==> src/rtl/uart_sipo_rx.sv <==
// UART receive deserializer: 2-flop line synchronizer, mid-bit sampling of start,
// LSB-first data, optional odd/even parity and stop, with one-cycle completion pulse.
//
// state  | meaning
// IDLE   | line idle, waiting for rx_s low (only once the line has been seen high)
// START  | counting to mid start bit, then confirming or rejecting it
// DATA   | sampling DATA_BITS data bits, one per bit period
// PARITY | sampling the parity bit (only when parity enabled for this frame)
// STOP   | sampling the stop bit, then publishing the frame
module uart_sipo_rx #(
  parameter int OVERSAMPLE = 16,
  parameter int DATA_BITS  = 8
) (
  input  logic                 baud_clk,
  input  logic                 reset,
  input  logic                 data_rx,
  input  logic [1:0]           parity_type,
  output logic [DATA_BITS-1:0] data_out,
  output logic                 active_flag,
  output logic                 done_flag,
  output logic                 parity_error,
  output logic                 stop_error
);

  localparam int TW = $clog2(OVERSAMPLE);
  localparam int BW = $clog2(DATA_BITS + 1);
  localparam logic [TW-1:0] TICK_MID  = TW'(OVERSAMPLE / 2 - 2);
  localparam logic [TW-1:0] TICK_LAST = TW'(OVERSAMPLE - 1);
  localparam logic [BW-1:0] BIT_LAST  = BW'(DATA_BITS - 1);

  typedef enum logic [2:0] {IDLE, START, DATA, PARITY, STOP} state_t;

  state_t               state, state_nx;
  logic                 sync_q1, rx_s;
  logic [TW-1:0]        tick;
  logic [BW-1:0]        bit_idx;
  logic [DATA_BITS-1:0] shreg;
  logic                 par_en, par_odd, par_acc;
  logic                 armed;
  logic                 tick_clr, sample;

  always_ff @(posedge baud_clk) begin
    if (reset) state <= IDLE;
    else       state <= state_nx;
  end

  always_comb begin
    state_nx = state;
    tick_clr = 1'b0;
    sample   = 1'b0;
    unique case (state)
      IDLE: begin
        tick_clr = 1'b1;
        if (!rx_s && armed) state_nx = START;
      end
      START: begin
        if (tick == TICK_MID) begin
          sample   = 1'b1;
          tick_clr = 1'b1;
          state_nx = rx_s ? IDLE : DATA;
        end
      end
      DATA: begin
        if (tick == TICK_LAST) begin
          sample   = 1'b1;
          tick_clr = 1'b1;
          if (bit_idx == BIT_LAST) state_nx = par_en ? PARITY : STOP;
        end
      end
      PARITY: begin
        if (tick == TICK_LAST) begin
          sample   = 1'b1;
          tick_clr = 1'b1;
          state_nx = STOP;
        end
      end
      STOP: begin
        if (tick == TICK_LAST) begin
          sample   = 1'b1;
          tick_clr = 1'b1;
          state_nx = IDLE;
        end
      end
      default: state_nx = IDLE;
    endcase
  end

  assign active_flag = (state != IDLE);

  always_ff @(posedge baud_clk) begin
    if (reset) begin
      sync_q1      <= 1'b1;
      rx_s         <= 1'b1;
      tick         <= '0;
      bit_idx      <= '0;
      shreg        <= '0;
      par_en       <= 1'b0;
      par_odd      <= 1'b0;
      par_acc      <= 1'b0;
      armed        <= 1'b1;
      data_out     <= '0;
      done_flag    <= 1'b0;
      parity_error <= 1'b0;
      stop_error   <= 1'b0;
    end else begin
      sync_q1   <= data_rx;
      rx_s      <= sync_q1;
      tick      <= tick_clr ? '0 : tick + 1'b1;
      done_flag <= 1'b0;
      if (rx_s) armed <= 1'b1;
      if (sample) begin
        unique case (state)
          START: begin
            if (!rx_s) begin
              par_en  <= (parity_type == 2'b01) || (parity_type == 2'b10);
              par_odd <= (parity_type == 2'b01);
              bit_idx <= '0;
              par_acc <= 1'b0;
            end
          end
          DATA: begin
            shreg   <= {rx_s, shreg[DATA_BITS-1:1]};
            par_acc <= par_acc ^ rx_s;
            bit_idx <= bit_idx + 1'b1;
          end
          PARITY: par_acc <= par_acc ^ rx_s;
          STOP: begin
            data_out     <= shreg;
            done_flag    <= 1'b1;
            parity_error <= par_en & (par_odd ? ~par_acc : par_acc);
            stop_error   <= ~rx_s;
            // a low stop bit means a break/stuck line: wait for high before re-arming
            if (!rx_s) armed <= 1'b0;
          end
          default: ;
        endcase
      end
    end
  end

endmodule

==> config.mk <==
export PLATFORM = asap7
export DESIGN_NAME = uart_sipo_rx
export DESIGN_NICKNAME = d
export VERILOG_FILES = /design/src/rtl/uart_sipo_rx.sv
export SDC_FILE = /design/constraint.sdc
export NUM_CORES = 1
export LEC_CHECK = 0
export ABC_AREA = 1
export BUFFER_PORTS_ARGS = -buffer_cell BUFx2_ASAP7_75t_R
export CORE_MARGIN = 1.5
export CORE_UTILIZATION = 25
export CORNER = TC
export DETAILED_ROUTE_END_ITERATION = 10
export HOLD_SLACK_MARGIN = 12.0
export MAX_ROUTING_LAYER = M5
export PLACE_DENSITY_LB_ADDON = 0.12
export SLEW_MARGIN = 20
export SYNTH_ARGS = -nofsm -noshare
export SYNTH_HDL_FRONTEND = slang
export SYNTH_SLANG_ARGS = --single-unit
==> constraint.sdc <==
# times in ps, capacitances in fF
create_clock -name baud_clk -period 260 [get_ports baud_clk]
set_clock_uncertainty 20 [all_clocks]
set_input_delay 26 -clock baud_clk [delete_from_list [all_inputs] [get_ports baud_clk]]
set_output_delay 26 -clock baud_clk [all_outputs]
set_load 0.5 [all_outputs]
* Word level (Yosys, flattened, before mapping) *
Index checks and enable logic that the tools add are counted.

cells by class
  add/subtract/negate cells = 2
  equal/unequal tests = 16
  mux-type cells = 23
  bitwise logic cells = 5
  reduce and logical (&&, ||, !) cells = 17

operator list
  cell                 count
  $mux 3               7
  $pmux 3 s5           1
  $ne 2x2->1 const B   7
  $mux 1               9
  $reduce_and 3->1     3
  $add 4x1->4 const B  2
  $eq 4x3->1 const B   2
  $pmux 4 s2           1
  $eq 3x2->1 const B   2
  $reduce_and 6->1     1
  $reduce_or 2->1      3
  $eq 4x4->1 const B   1
  $mux 4               1
  $pmux 1 s2           2
  $reduce_and 2->1     2
  $reduce_bool 2->1    2
  $eq 3x1->1 const B   1
  $eq 3x3->1 const B   1
  $logic_not 3->1      1
  $not 1->1            3
  $pmux 1 s3           1
  $reduce_bool 3->1    1
  $reduce_or 3->1      1
  $eq 2x1->1 const B   1
  7 further kinds      7

storage, ports and cells
  register bits = 36
  output and inout bits = 12
  word-level logic and storage cells = 77

* Longest topological paths before layout *
Gate-level depths: netlist of the first run.

  depth after elaboration = 5
  mapped depth = 8
  depth with buffers taken out = 8

* Worst setup path before layout of the first run *
No wires, ideal clock.

  path type = register to register
  start point = register state[1]
  end point = register shreg[0]
  library setup time = 20.5 ps
  data arrival time = 241.3 ps
  required time = 219.5 ps
  path slack = -21.8 ps
  stages on the path, launching flop included = 8
  buffers on the path = 0
  clock period less this slack = 281.8 ps
  path through = DFFHQNx1 -> NAND2x2 -> NOR2x2 -> INVx4 -> NOR2x2 -> OAI21x1 -> OAI21x1 -> NOR2x2

on the way
  cells in the longest elaborated chain, start to end = 4
  elaborated cells between the ends (all ways) = 7
  those cells by class = 4 x eq/ne; 1 x mux; 2 x reduce/logical

RTL lines
  what                                      RTL line  source
  start: declaration                        33        state_t state, state_nx;
  start signal: assignment                  44        else state <= state_nx;
  $eq 3x3->1, or another cell as far along  51        unique case (state)
  $reduce_or 3->1 (no line)                 --
  $pmux 1 s2                                51
  $reduce_and 2->1 (no line) *              --
  end signal: assignment                    122       shreg <= {rx_s, shreg[DATA_BITS-1:1]};
  end: declaration                          37        logic [DATA_BITS-1:0] shreg;

Every way passes the cells marked *; elsewhere a longest branch is shown, timed or not.
A chain may end at the register's enable or synchronous reset.

* Worst setup path in the final report of the first run *
  start point = register state[2]
  end point = register bit_idx[3]

on the way
  cells in the longest elaborated chain, start to end = 4
  elaborated cells between the ends (all ways) = 10
  those cells by class = 5 x eq/ne; 2 x mux; 3 x reduce/logical

RTL lines
  what                                      RTL line  source
  $eq 3x3->1, or another cell as far along  51
  $reduce_or 3->1 (no line)                 --
  $pmux 1 s2                                51
  $reduce_and 3->1 (no line)                --
  end signal: assignment                    124       bit_idx <= bit_idx + 1'b1;
  end: declaration                          36        logic [BW-1:0] bit_idx;

Several ways; a longest one is shown, not always the timed one.

==> flow_summary_export.csv, run 1 <==
group,metric,value,unit
cts,clk_pin_slew,37,ps
timing,hold_viol_final,0,
min_path,min_path_cells,7,
setup_path,endpoint_kind,"register",
finish,diodes,0,
pwr,p_per_area,9623,mW/mm^2
cts,root_buffer,"BUFx2",
setup_path,critical_path_buf_inv_count,4,
setup_path,critPathKind,"register to register",
cts,numCtsBuffers,5,
setup_path,r2r_end,"bit_idx[3]",
timing,drv_slew,0,
setup_path,start_kind,"register",
timing,max_slew_margin,0.7535,
setup_path,path_delay_family,"buffers and inverters",
drt,via_count,1777,
logic_synthesis,yosysWarnings,1,
drt,wire_per_inst,1.333,um
logic_synthesis,syn_avg_cell_area,0.1266,sq um
cts,clk_latency,54,ps
setup_path,critPathArrivalTime,286,ps
setup_path,r2r-start,"state[2]",
logic_synthesis,synth_flop_cell,"DFFHQNx1",
floorplan,die_x,13.60,um
setup_path,slowest_delay,71,ps
drt,dr.pass1.iters,2,
floorplan,start_util,0.2587,
timing,finalSetupViolCount,17,
logic_synthesis,synthesis.area,28.10,sq um
cts,cts_tree,"done",
setup_path,slowest_stage,"DFFHQNx1",
drt,postRouteAntennaNets,0,
setup_path,path_max_fanout,4,
logic_synthesis,synthDistinctLibCells,21,
status,outcome,"finished with violations",
floorplan,rows,38,
placement,gp_congestion,0.5141,
logic_synthesis,ys_async_sr_fraction,0,
logic_synthesis,synth_top_area_frac,0.3736,
timing,clock.fmax,3771,MHz
pwr,p_total,362.0,uW
timing,period_share,1.020,
finish,syn2layout_area_growth,33.89,%
placement,preCtsSetupSlack,-4.110,ps
timing,worst_pin_slew,78.88,ps
min_path,hold_end,"par_odd",
min_path,hold_path.class,"input pin to register",
setup_path,required,281,ps
flow_run,maxCapViolations,0,
pwr,leakage,39.44,nW
placement,post-dp-hpwl,363.1,um
logic_synthesis,yosys.area.top_type,"DFFHQNx1",
min_path,min_from,"parity_type[0]",
global_route,grtUsageTotal,0.04773,
cts,cts.sinks,36,
global_route,grt_max_degree,15,
logic_synthesis,synth_common_cells,"DFFHQNx1, INVx1, NOR2x1, OAI21x1, NAND2x1",
logic_synthesis,yosysMostFrequentCell,"DFFHQNx1",
floorplan,core,108.6,sq um
logic_synthesis,synth-seq-area-share,0.3736,
logic_synthesis,syn_inst,222,
timing,finalWorstSetupSlack,-5.194,ps
timing,rsz0062_at_grt,"yes",
setup_path,cp_cell_sequence,"BUFx6f > INVx6 > NOR2x2 > INVx2 > AOI21x1 > BUFx6f > OAI21x1 > NAND2x1 > AOI21x1",
status,violations,"negative setup slack",
global_route,grt_pass1_vias,1833,
finish,fillers,548,
placement,port_buffers,16,
pwr,peakVddDrop,0.003808,V
drt,vias_per_cell,4.816,
drt,routed_wl,492,um
global_route,grt_pass1_wl,851,um
floorplan,die_area,185.0,sq um
drt,route.detailed.drc,0,
logic_synthesis,synth_fp_nets,227,
setup_path,ff2ff_setup_slack,-5,ps
floorplan,ios,17,
finish,final_nets,297,
global_route,grt-ovfl-total,0,
drt,drtIter0Drc,27,
logic_synthesis,synthTopCellsByArea,"DFFHQNx1, OAI21x1, NOR2x1",
cts,clk_path_buf_depth,2,
floorplan,die_h,13.60,um
timing,period_needed,265.2,ps
cts,htreeDepth,2,
setup_path,reg2regPathDepth,9,
logic_synthesis,synth-seq-cells,36,
finish,layout-drive-gt1-share,0.4027,
## what timing repair did
item	CTS	global route
pin swaps	12	23
cloned	1	0
endpoints found under the hold margin	13	0
gates resized for setup	8	6
endpoints found under the setup margin	30	35
hold buffers	10	0
setup buffers	7	4
## worst max-delay path by stage
stage | start | to | slack (ps) | depth (start not counted)
after global placement | state[1] | state[2] | -4 | 8
after floorplan | state[2] | shreg[0] | -16 | 7
after detailed placement | state[2] | parity_error | -4 | 7
after global routing | state[2] | shreg[7] | -14 | 9
final | state[2] | bit_idx[3] | -5 | 9
after CTS | state[1] | active_flag | -6 | 5
## metal layers
layer  GRT usage  wire length, um  vias up
M7             -                0        -
M6             -                0        0
M5       0.01095               12        0
M4       0.01197               18       14
M3       0.07091              232       34
M2       0.08467              229      909
M1             -                -      820
## stage by stage
step	utilization	hold WS, ps	TNS (ps)	area (sq um)	cells
after floorplan	-	16.12	-141.3	28.14	222
after global placement	0.3153	28.81	-25.85	34.23	340
after detailed placement	0.3153	28.69	-34.72	34.23	340
after CTS	0.3420	14.79	-52.98	37.14	366
after global routing	0.3464	16.19	-301.1	37.62	369
final	0.3464	16.51	-35.59	37.62	369
## cells by family (layout without fill, tap and decap cells)
family / count (synthesis) / in the layout / share of synthesized area
xor+xnor: 8 / 8 / 0.04567
simple gates: 77 / 77 / 0.2662
compound gates: 57 / 57 / 0.2335
buf+inv: 44 / 115 / 0.08095
flops: 36 / 36 / 0.3736
## cells in the final DEF (no fill, tap or decap), drive strengths merged, types with 2 or more instances in the layout
cell    count
NOR2       39
OAI21      33
NAND2      28
BUF        77
OA21        2
OR2         2
XOR2        5
XNOR2       3
INV        38
AO21        2
AOI21      20
AND2        6
DFFHQN     36
## power breakdown
part           total (mW)  internal, mW  switching, mW  leakage, nW
sequential          0.169         0.166        0.00240         8.03
combinational      0.0647        0.0289         0.0358         30.1
clock               0.128        0.0683         0.0602         1.26
total               0.362         0.264         0.0983         39.4
## layout make-up
cell class	count	area, sq um	area share
clock buffer	8	0.9914	0.02636
inverter	38	1.823	0.04845
multi-input combinational	142	15.75	0.4186
sequential	36	10.54	0.2802
tap	76	2.216	0.05891
timing repair buffer	69	6.299	0.1674
## worst reg2reg max path, delay by kind of cell, from the launching register on
kind / cells / stage delay (ps)
flip-flops: 1 / 71
buffers and inverters: 4 / 74
AND/OR/NAND/NOR: 2 / 30
AO/OA/AOI/OAI: 3 / 57
## registers in the layout, summed over array words and instances, names as in the netlist
signal and flops:
armed 1, bit_idx 4, data_out 8, done_flag 1, par_acc 1, par_en 1, par_odd 1, parity_error 1
rx_s 1, shreg 8, state 3, stop_error 1, sync_q1 1, tick 4
Note: power is estimated with default switching activity, not from simulation.
==> run 2: changes to the inputs <==
Settings changed: MAX_ROUTING_LAYER M5 to default.
==> flow_summary_export.csv, run 2 (synthesis gave the netlist of run 1 again) <==
group,metric,value,unit
drt,vias_per_cell,4.904,
timing,finalSetupViolCount,25,
pwr,p_total,349.3,uW
drt,wl_m4,20,um
timing,finalWorstSetupSlack,-8.240,ps
timing,max_slew_margin,0.7628,
status,violations,"negative setup slack",
finish,final_nets,293,
floorplan,die_x,13.60,um
status,outcome,"finished with violations",
setup_path,critPathArrivalTime,289,ps
placement,preCtsSetupSlack,-4.862,ps
global_route,grt_pass1_vias,1849,
global_route,grtUsageTotal,0.03647,
setup_path,path_max_fanout,4,
drt,route.detailed.drc,0,
cts,clk_pin_slew,40,ps
setup_path,cp_cell_sequence,"BUFx6f > NAND3x1 > AOI21x1 > BUFx6f > OAI21x1 > NAND2x1 > AOI21x1",
finish,finalInstanceArea,37.02,sq um
drt,dr_wl_m3,235,um
pwr,pwr-share-comb,0.185,
timing,rsz0062_at_grt,"yes",
pwr,sw_frac_of_total,0.2835,
drt,routed_wl,491,um
finish,utilization,0.3409,
setup_path,endpoint_kind,"register",
finish,reg.largest.list,"data_out: 8 flops, shreg: 8 flops",
timing,period_share,1.032,
placement,placed_area,34.29,sq um
timing,drv_slew,0,
timing,period_needed,268.2,ps
cts,root_buffer,"BUFx2",
floorplan,die_h,13.60,um
finish,final_cell_mix,"DFFHQNx1, OAI21x1, INVx1, NOR2x1, BUFx2",
drt,dr.pass1.iters,2,
timing,setup-tns-final,-95.13,ps
placement,port_buffers,16,
pwr,p_per_area,9435,mW/mm^2
drt,wire_per_inst,1.345,um
drt,drtIter0Drc,18,
pwr,intPower,250.2,uW
setup_path,required,281,ps
setup_path,start_kind,"register",
setup_path,cp-startpoint,"state[1]",
finish,syn2layout_area_growth,31.76,%
drt,via_count,1790,
cts,numCtsBuffers,5,
drt,wl_m2,225,um
global_route,grt_pass1_wl,851,um
finish,final_common_cell,"DFFHQNx1",
timing,hold_viol_final,0,
floorplan,rows,38,
cts,clk_latency,55,ps
pwr,peakVddDrop,0.002280,V
finish,diodes,0,
pwr,leakage,38.39,nW
cts,clk_path_buf_depth,2,
flow_run,maxCapViolations,0,
finish,layout-drive-gt1-share,0.3875,
drt,postRouteAntennaNets,0,
min_path,min_from,"reset",
cts,cts_tree,"done",
timing,worst_pin_slew,75.91,ps
pwr,p_switching,99.03,uW
setup_path,slowest_stage,"DFFHQNx2",
min_path,hold_path.class,"input pin to register",
global_route,grt_max_degree,15,
setup_path,slowest_delay,78,ps
global_route,grt-ovfl-total,0,
cts,htreeDepth,2,
floorplan,start_util,0.2587,
placement,post-dp-hpwl,367.6,um
floorplan,ios,17,
pwr,clkPwrFrac,0.332,
setup_path,r2r-start,"state[1]",
finish,fillers,567,
floorplan,die_area,185.0,sq um
pwr,seqPwrFrac,0.483,
timing,clock.fmax,3728,MHz
floorplan,core,108.6,sq um
placement,gp_congestion,0.4983,
setup_path,critPathKind,"register to register",
cts,cts.sinks,36,
run 2: cell types whose count changed in the layout (fill, tap and decap cells not counted), moves of 2 or more:
cell,change
BUFx3,-4
BUFx10,+2
BUFx2,-2
INVx5,+2
run 2: through the flow:
step / cells / hold slack [ps]
after floorplan: 222 / 16.12
after global placement: 340 / 28.90
after detailed placement: 340 / 28.30
after CTS: 363 / 15.17
after global routing: 365 / 15.63
final: 365 / 15.40
run 2: critical path, delay by kind of cell (launching register included):
family                 cells  cell delay [ps]
and+or+nand+nor            2               38
DFF                        1               78
AOI/OAI and AO/OA          3               64
buffers and inverters      2               51
run 2: layout make-up:
class                   count  area [sq um]  share of cell area
multi-input cells         142         15.56              0.4202
flip-flops and latches     36         10.53              0.2844
repair buffers             65         6.022              0.1627
well taps                  76         2.216             0.05987
inverters                  38         1.823             0.04923
clock buffers               7        0.7727             0.02087
clock inverters             1        0.1021            0.002757
run 2: what timing repair did:
item                                    in CTS  in global routing
hold buffers                                10                  0
pin swaps                                   19                 12
gates resized for setup                      7                  3
endpoints found under the setup margin      30                 35
cloned                                       1                  0
setup buffers                                5                  2
endpoints found under the hold margin       13                  0
run 2: power groups by stage:
stage / registers, mW / clock network (mW) / logic [mW]
2_1_floorplan: 0.178 / 0 / 0.0360
3_3_place_gp: 0.178 / 0 / 0.0559
3_5_place_dp: 0.178 / 0 / 0.0556
4_1_cts: 0.169 / 0.119 / 0.0648
5_1_grt: 0.169 / 0.124 / 0.0686
6_report: 0.169 / 0.116 / 0.0647
run 2: worst paths after layout:
check | cells after the start | slack [ps] | endpoint
worst max-delay path | 7 | -8 | bit_idx[2]
worst min-delay path | 5 | 15 | state[1]
worst max register to register | 7 | -8 | bit_idx[2]
worst min register to register | 1 | 27 | rx_s
run 2: routing by layer:
metal	GRT usage	part of all wire	vias up
M2	0.08244	0.46	928
M1	-	-	813
M7	0	0	-
M3	0.07290	0.48	35
M5	0.008941	0.022	0
M4	0.01284	0.041	14
M6	0	0	0
==> run 3: changes to the inputs <==
Settings changed: CTS_CLUSTER_SIZE from default to 10, MAX_ROUTING_LAYER from default to M5.
Clock period 260 ps to 342 ps, I/O delays scaled along.
==> flow_summary_export.csv, run 3 (synthesis gave the netlist of run 1 again) <==
group,metric,value,unit
setup_path,required,362,ps
pwr,p_total,251.0,uW
pwr,seqPwrFrac,0.515,
drt,vias_per_cell,4.976,
drt,wire_per_inst,1.377,um
placement,post-dp-hpwl,354.5,um
timing,hold_viol_final,0,
global_route,grtUsageTotal,0.04335,
drt,dr.pass1.iters,2,
timing,max_slew_margin,0.6584,
floorplan,rows,38,
cts,post-cts-setup-buffers,0,
cts,clk_path_buf_depth,2,
pwr,peakVddDrop,0.002039,V
drt,route.detailed.drc,0,
cts,hold_buffers,11,
pwr,intPower,179.5,uW
global_route,grt_pass1_vias,1643,
timing,rsz0062_at_grt,"no",
cts,root_buffer,"BUFx2",
drt,dr_wl_m3,223,um
pwr,sw_frac_of_total,0.2848,
timing,setup-tns-final,0,ps
cts,numCtsBuffers,5,
setup_path,critPathArrivalTime,322,ps
floorplan,die_area,185.0,sq um
finish,diodes,0,
finish,regArea,10.50,sq um
cts,htreeDepth,2,
finish,final_nets,262,
drt,wl_m4,22,um
setup_path,path_max_fanout,16,
placement,gp_congestion,0.4938,
flow_run,maxCapViolations,0,
cts,cts_tree,"done",
min_path,hold_path.class,"input pin to register",
timing,worst_pin_slew,109.3,ps
pwr,leakage,29.78,nW
status,outcome,"complete, no violations",
drt,routed_wl,460,um
global_route,grt-ovfl-total,0,
floorplan,start_util,0.2587,
floorplan,die_h,13.60,um
pwr,p_switching,71.47,uW
timing,hold-worst-slack,19.05,ps
finish,finalInstanceArea,33.33,sq um
finish,reg.largest.list,"data_out: 8 flops, shreg: 8 flops",
drt,wl_m2,205,um
cts,cts.sinks,36,
drt,via_count,1662,
finish,layout-drive-gt1-share,0.2868,
pwr,clkPwrFrac,0.350,
floorplan,ios,17,
pwr,pwr-share-comb,0.134,
placement,placed_area,31.65,sq um
finish,final_cell_mix,"DFFHQNx1, INVx1, NOR2x1, OAI21x1, BUFx2",
placement,port_buffers,16,
drt,postRouteAntennaNets,0,
cts,cts_resized,0,
setup_path,start_kind,"register",
cts,clk_latency,54,ps
cts,clk_pin_slew,38,ps
timing,finalSetupViolCount,0,
floorplan,core,108.6,sq um
global_route,grt_max_degree,19,
setup_path,critPathKind,"register to register",
setup_path,endpoint_kind,"register",
pwr,p_per_area,7531,mW/mm^2
finish,final_common_cell,"DFFHQNx1",
timing,clock.fmax,3302,MHz
finish,multi_input_area,15.32,sq um
timing,period_share,0.8855,
finish,fillers,528,
timing,drv_slew,0,
floorplan,die_x,13.60,um
global_route,grt_pass1_wl,774,um
timing,period_needed,302.9,ps
drt,drtIter0Drc,38,
finish,syn2layout_area_growth,18.63,%
run 3: changes by cell type in the layout (fill, tap and decap cells not counted), sizes merged:
cell  previous run  this run
BUF             72        41
run 3: worst max-delay path, cell delays in order (launching register included):
cell and delay, ps:
DFFHQNx1 81, NAND2x2 19, NOR2x2 24, NAND2x1 23, AOI21x1 45, BUFx6f 41, OAI21x1 15, AOI21x1 16
run 3: area by class of cell:
class	instances	share of cell area
flip-flops and latches	36	0.3150
clock buffers	7	0.02318
inverters	38	0.05337
repair buffers	34	0.07918
multi-input cells	142	0.4598
clock inverters	1	0.003062
well taps	76	0.06649
run 3: per-layer routing:
metal | track usage | up-vias | share of wire
M3 | 0.06627 | 29 | 0.48
M4 | 0.01393 | 10 | 0.048
M6 | - | 0 | 0
M1 | - | 751 | -
M5 | 0.008494 | 0 | 0.020
M2 | 0.07320 | 872 | 0.45
M7 | - | - | 0
run 3: worst paths after layout:
path / from / endpoint / slack [ps] / cells after the start
worst min-delay path: reset / armed / 19 / 5
worst min register to register: sync_q1 / rx_s / 21 / 1
worst max-delay path: state[2] / data_out[0] / 39 / 7
worst max register to register: state[2] / data_out[0] / 39 / 7
run 3: power groups by stage:
stage                     combinational [mW]  clock [mW]  sequential, mW
final                                 0.0337      0.0879           0.129
after global routing                  0.0361      0.0939           0.130
after CTS                             0.0344      0.0908           0.129
after detailed placement              0.0323           0           0.135
after global placement                0.0330           0           0.135
after floorplan                       0.0274           0           0.135
run 3: per-stage QoR:
step	instances	setup slack, ps	utilization
after CTS	334	33.36	0.3069
after global placement	315	40.89	0.2915
after floorplan	222	60.18	-
final	334	39.14	0.3069
after global routing	334	23.51	0.3069
after detailed placement	315	38.72	0.2915
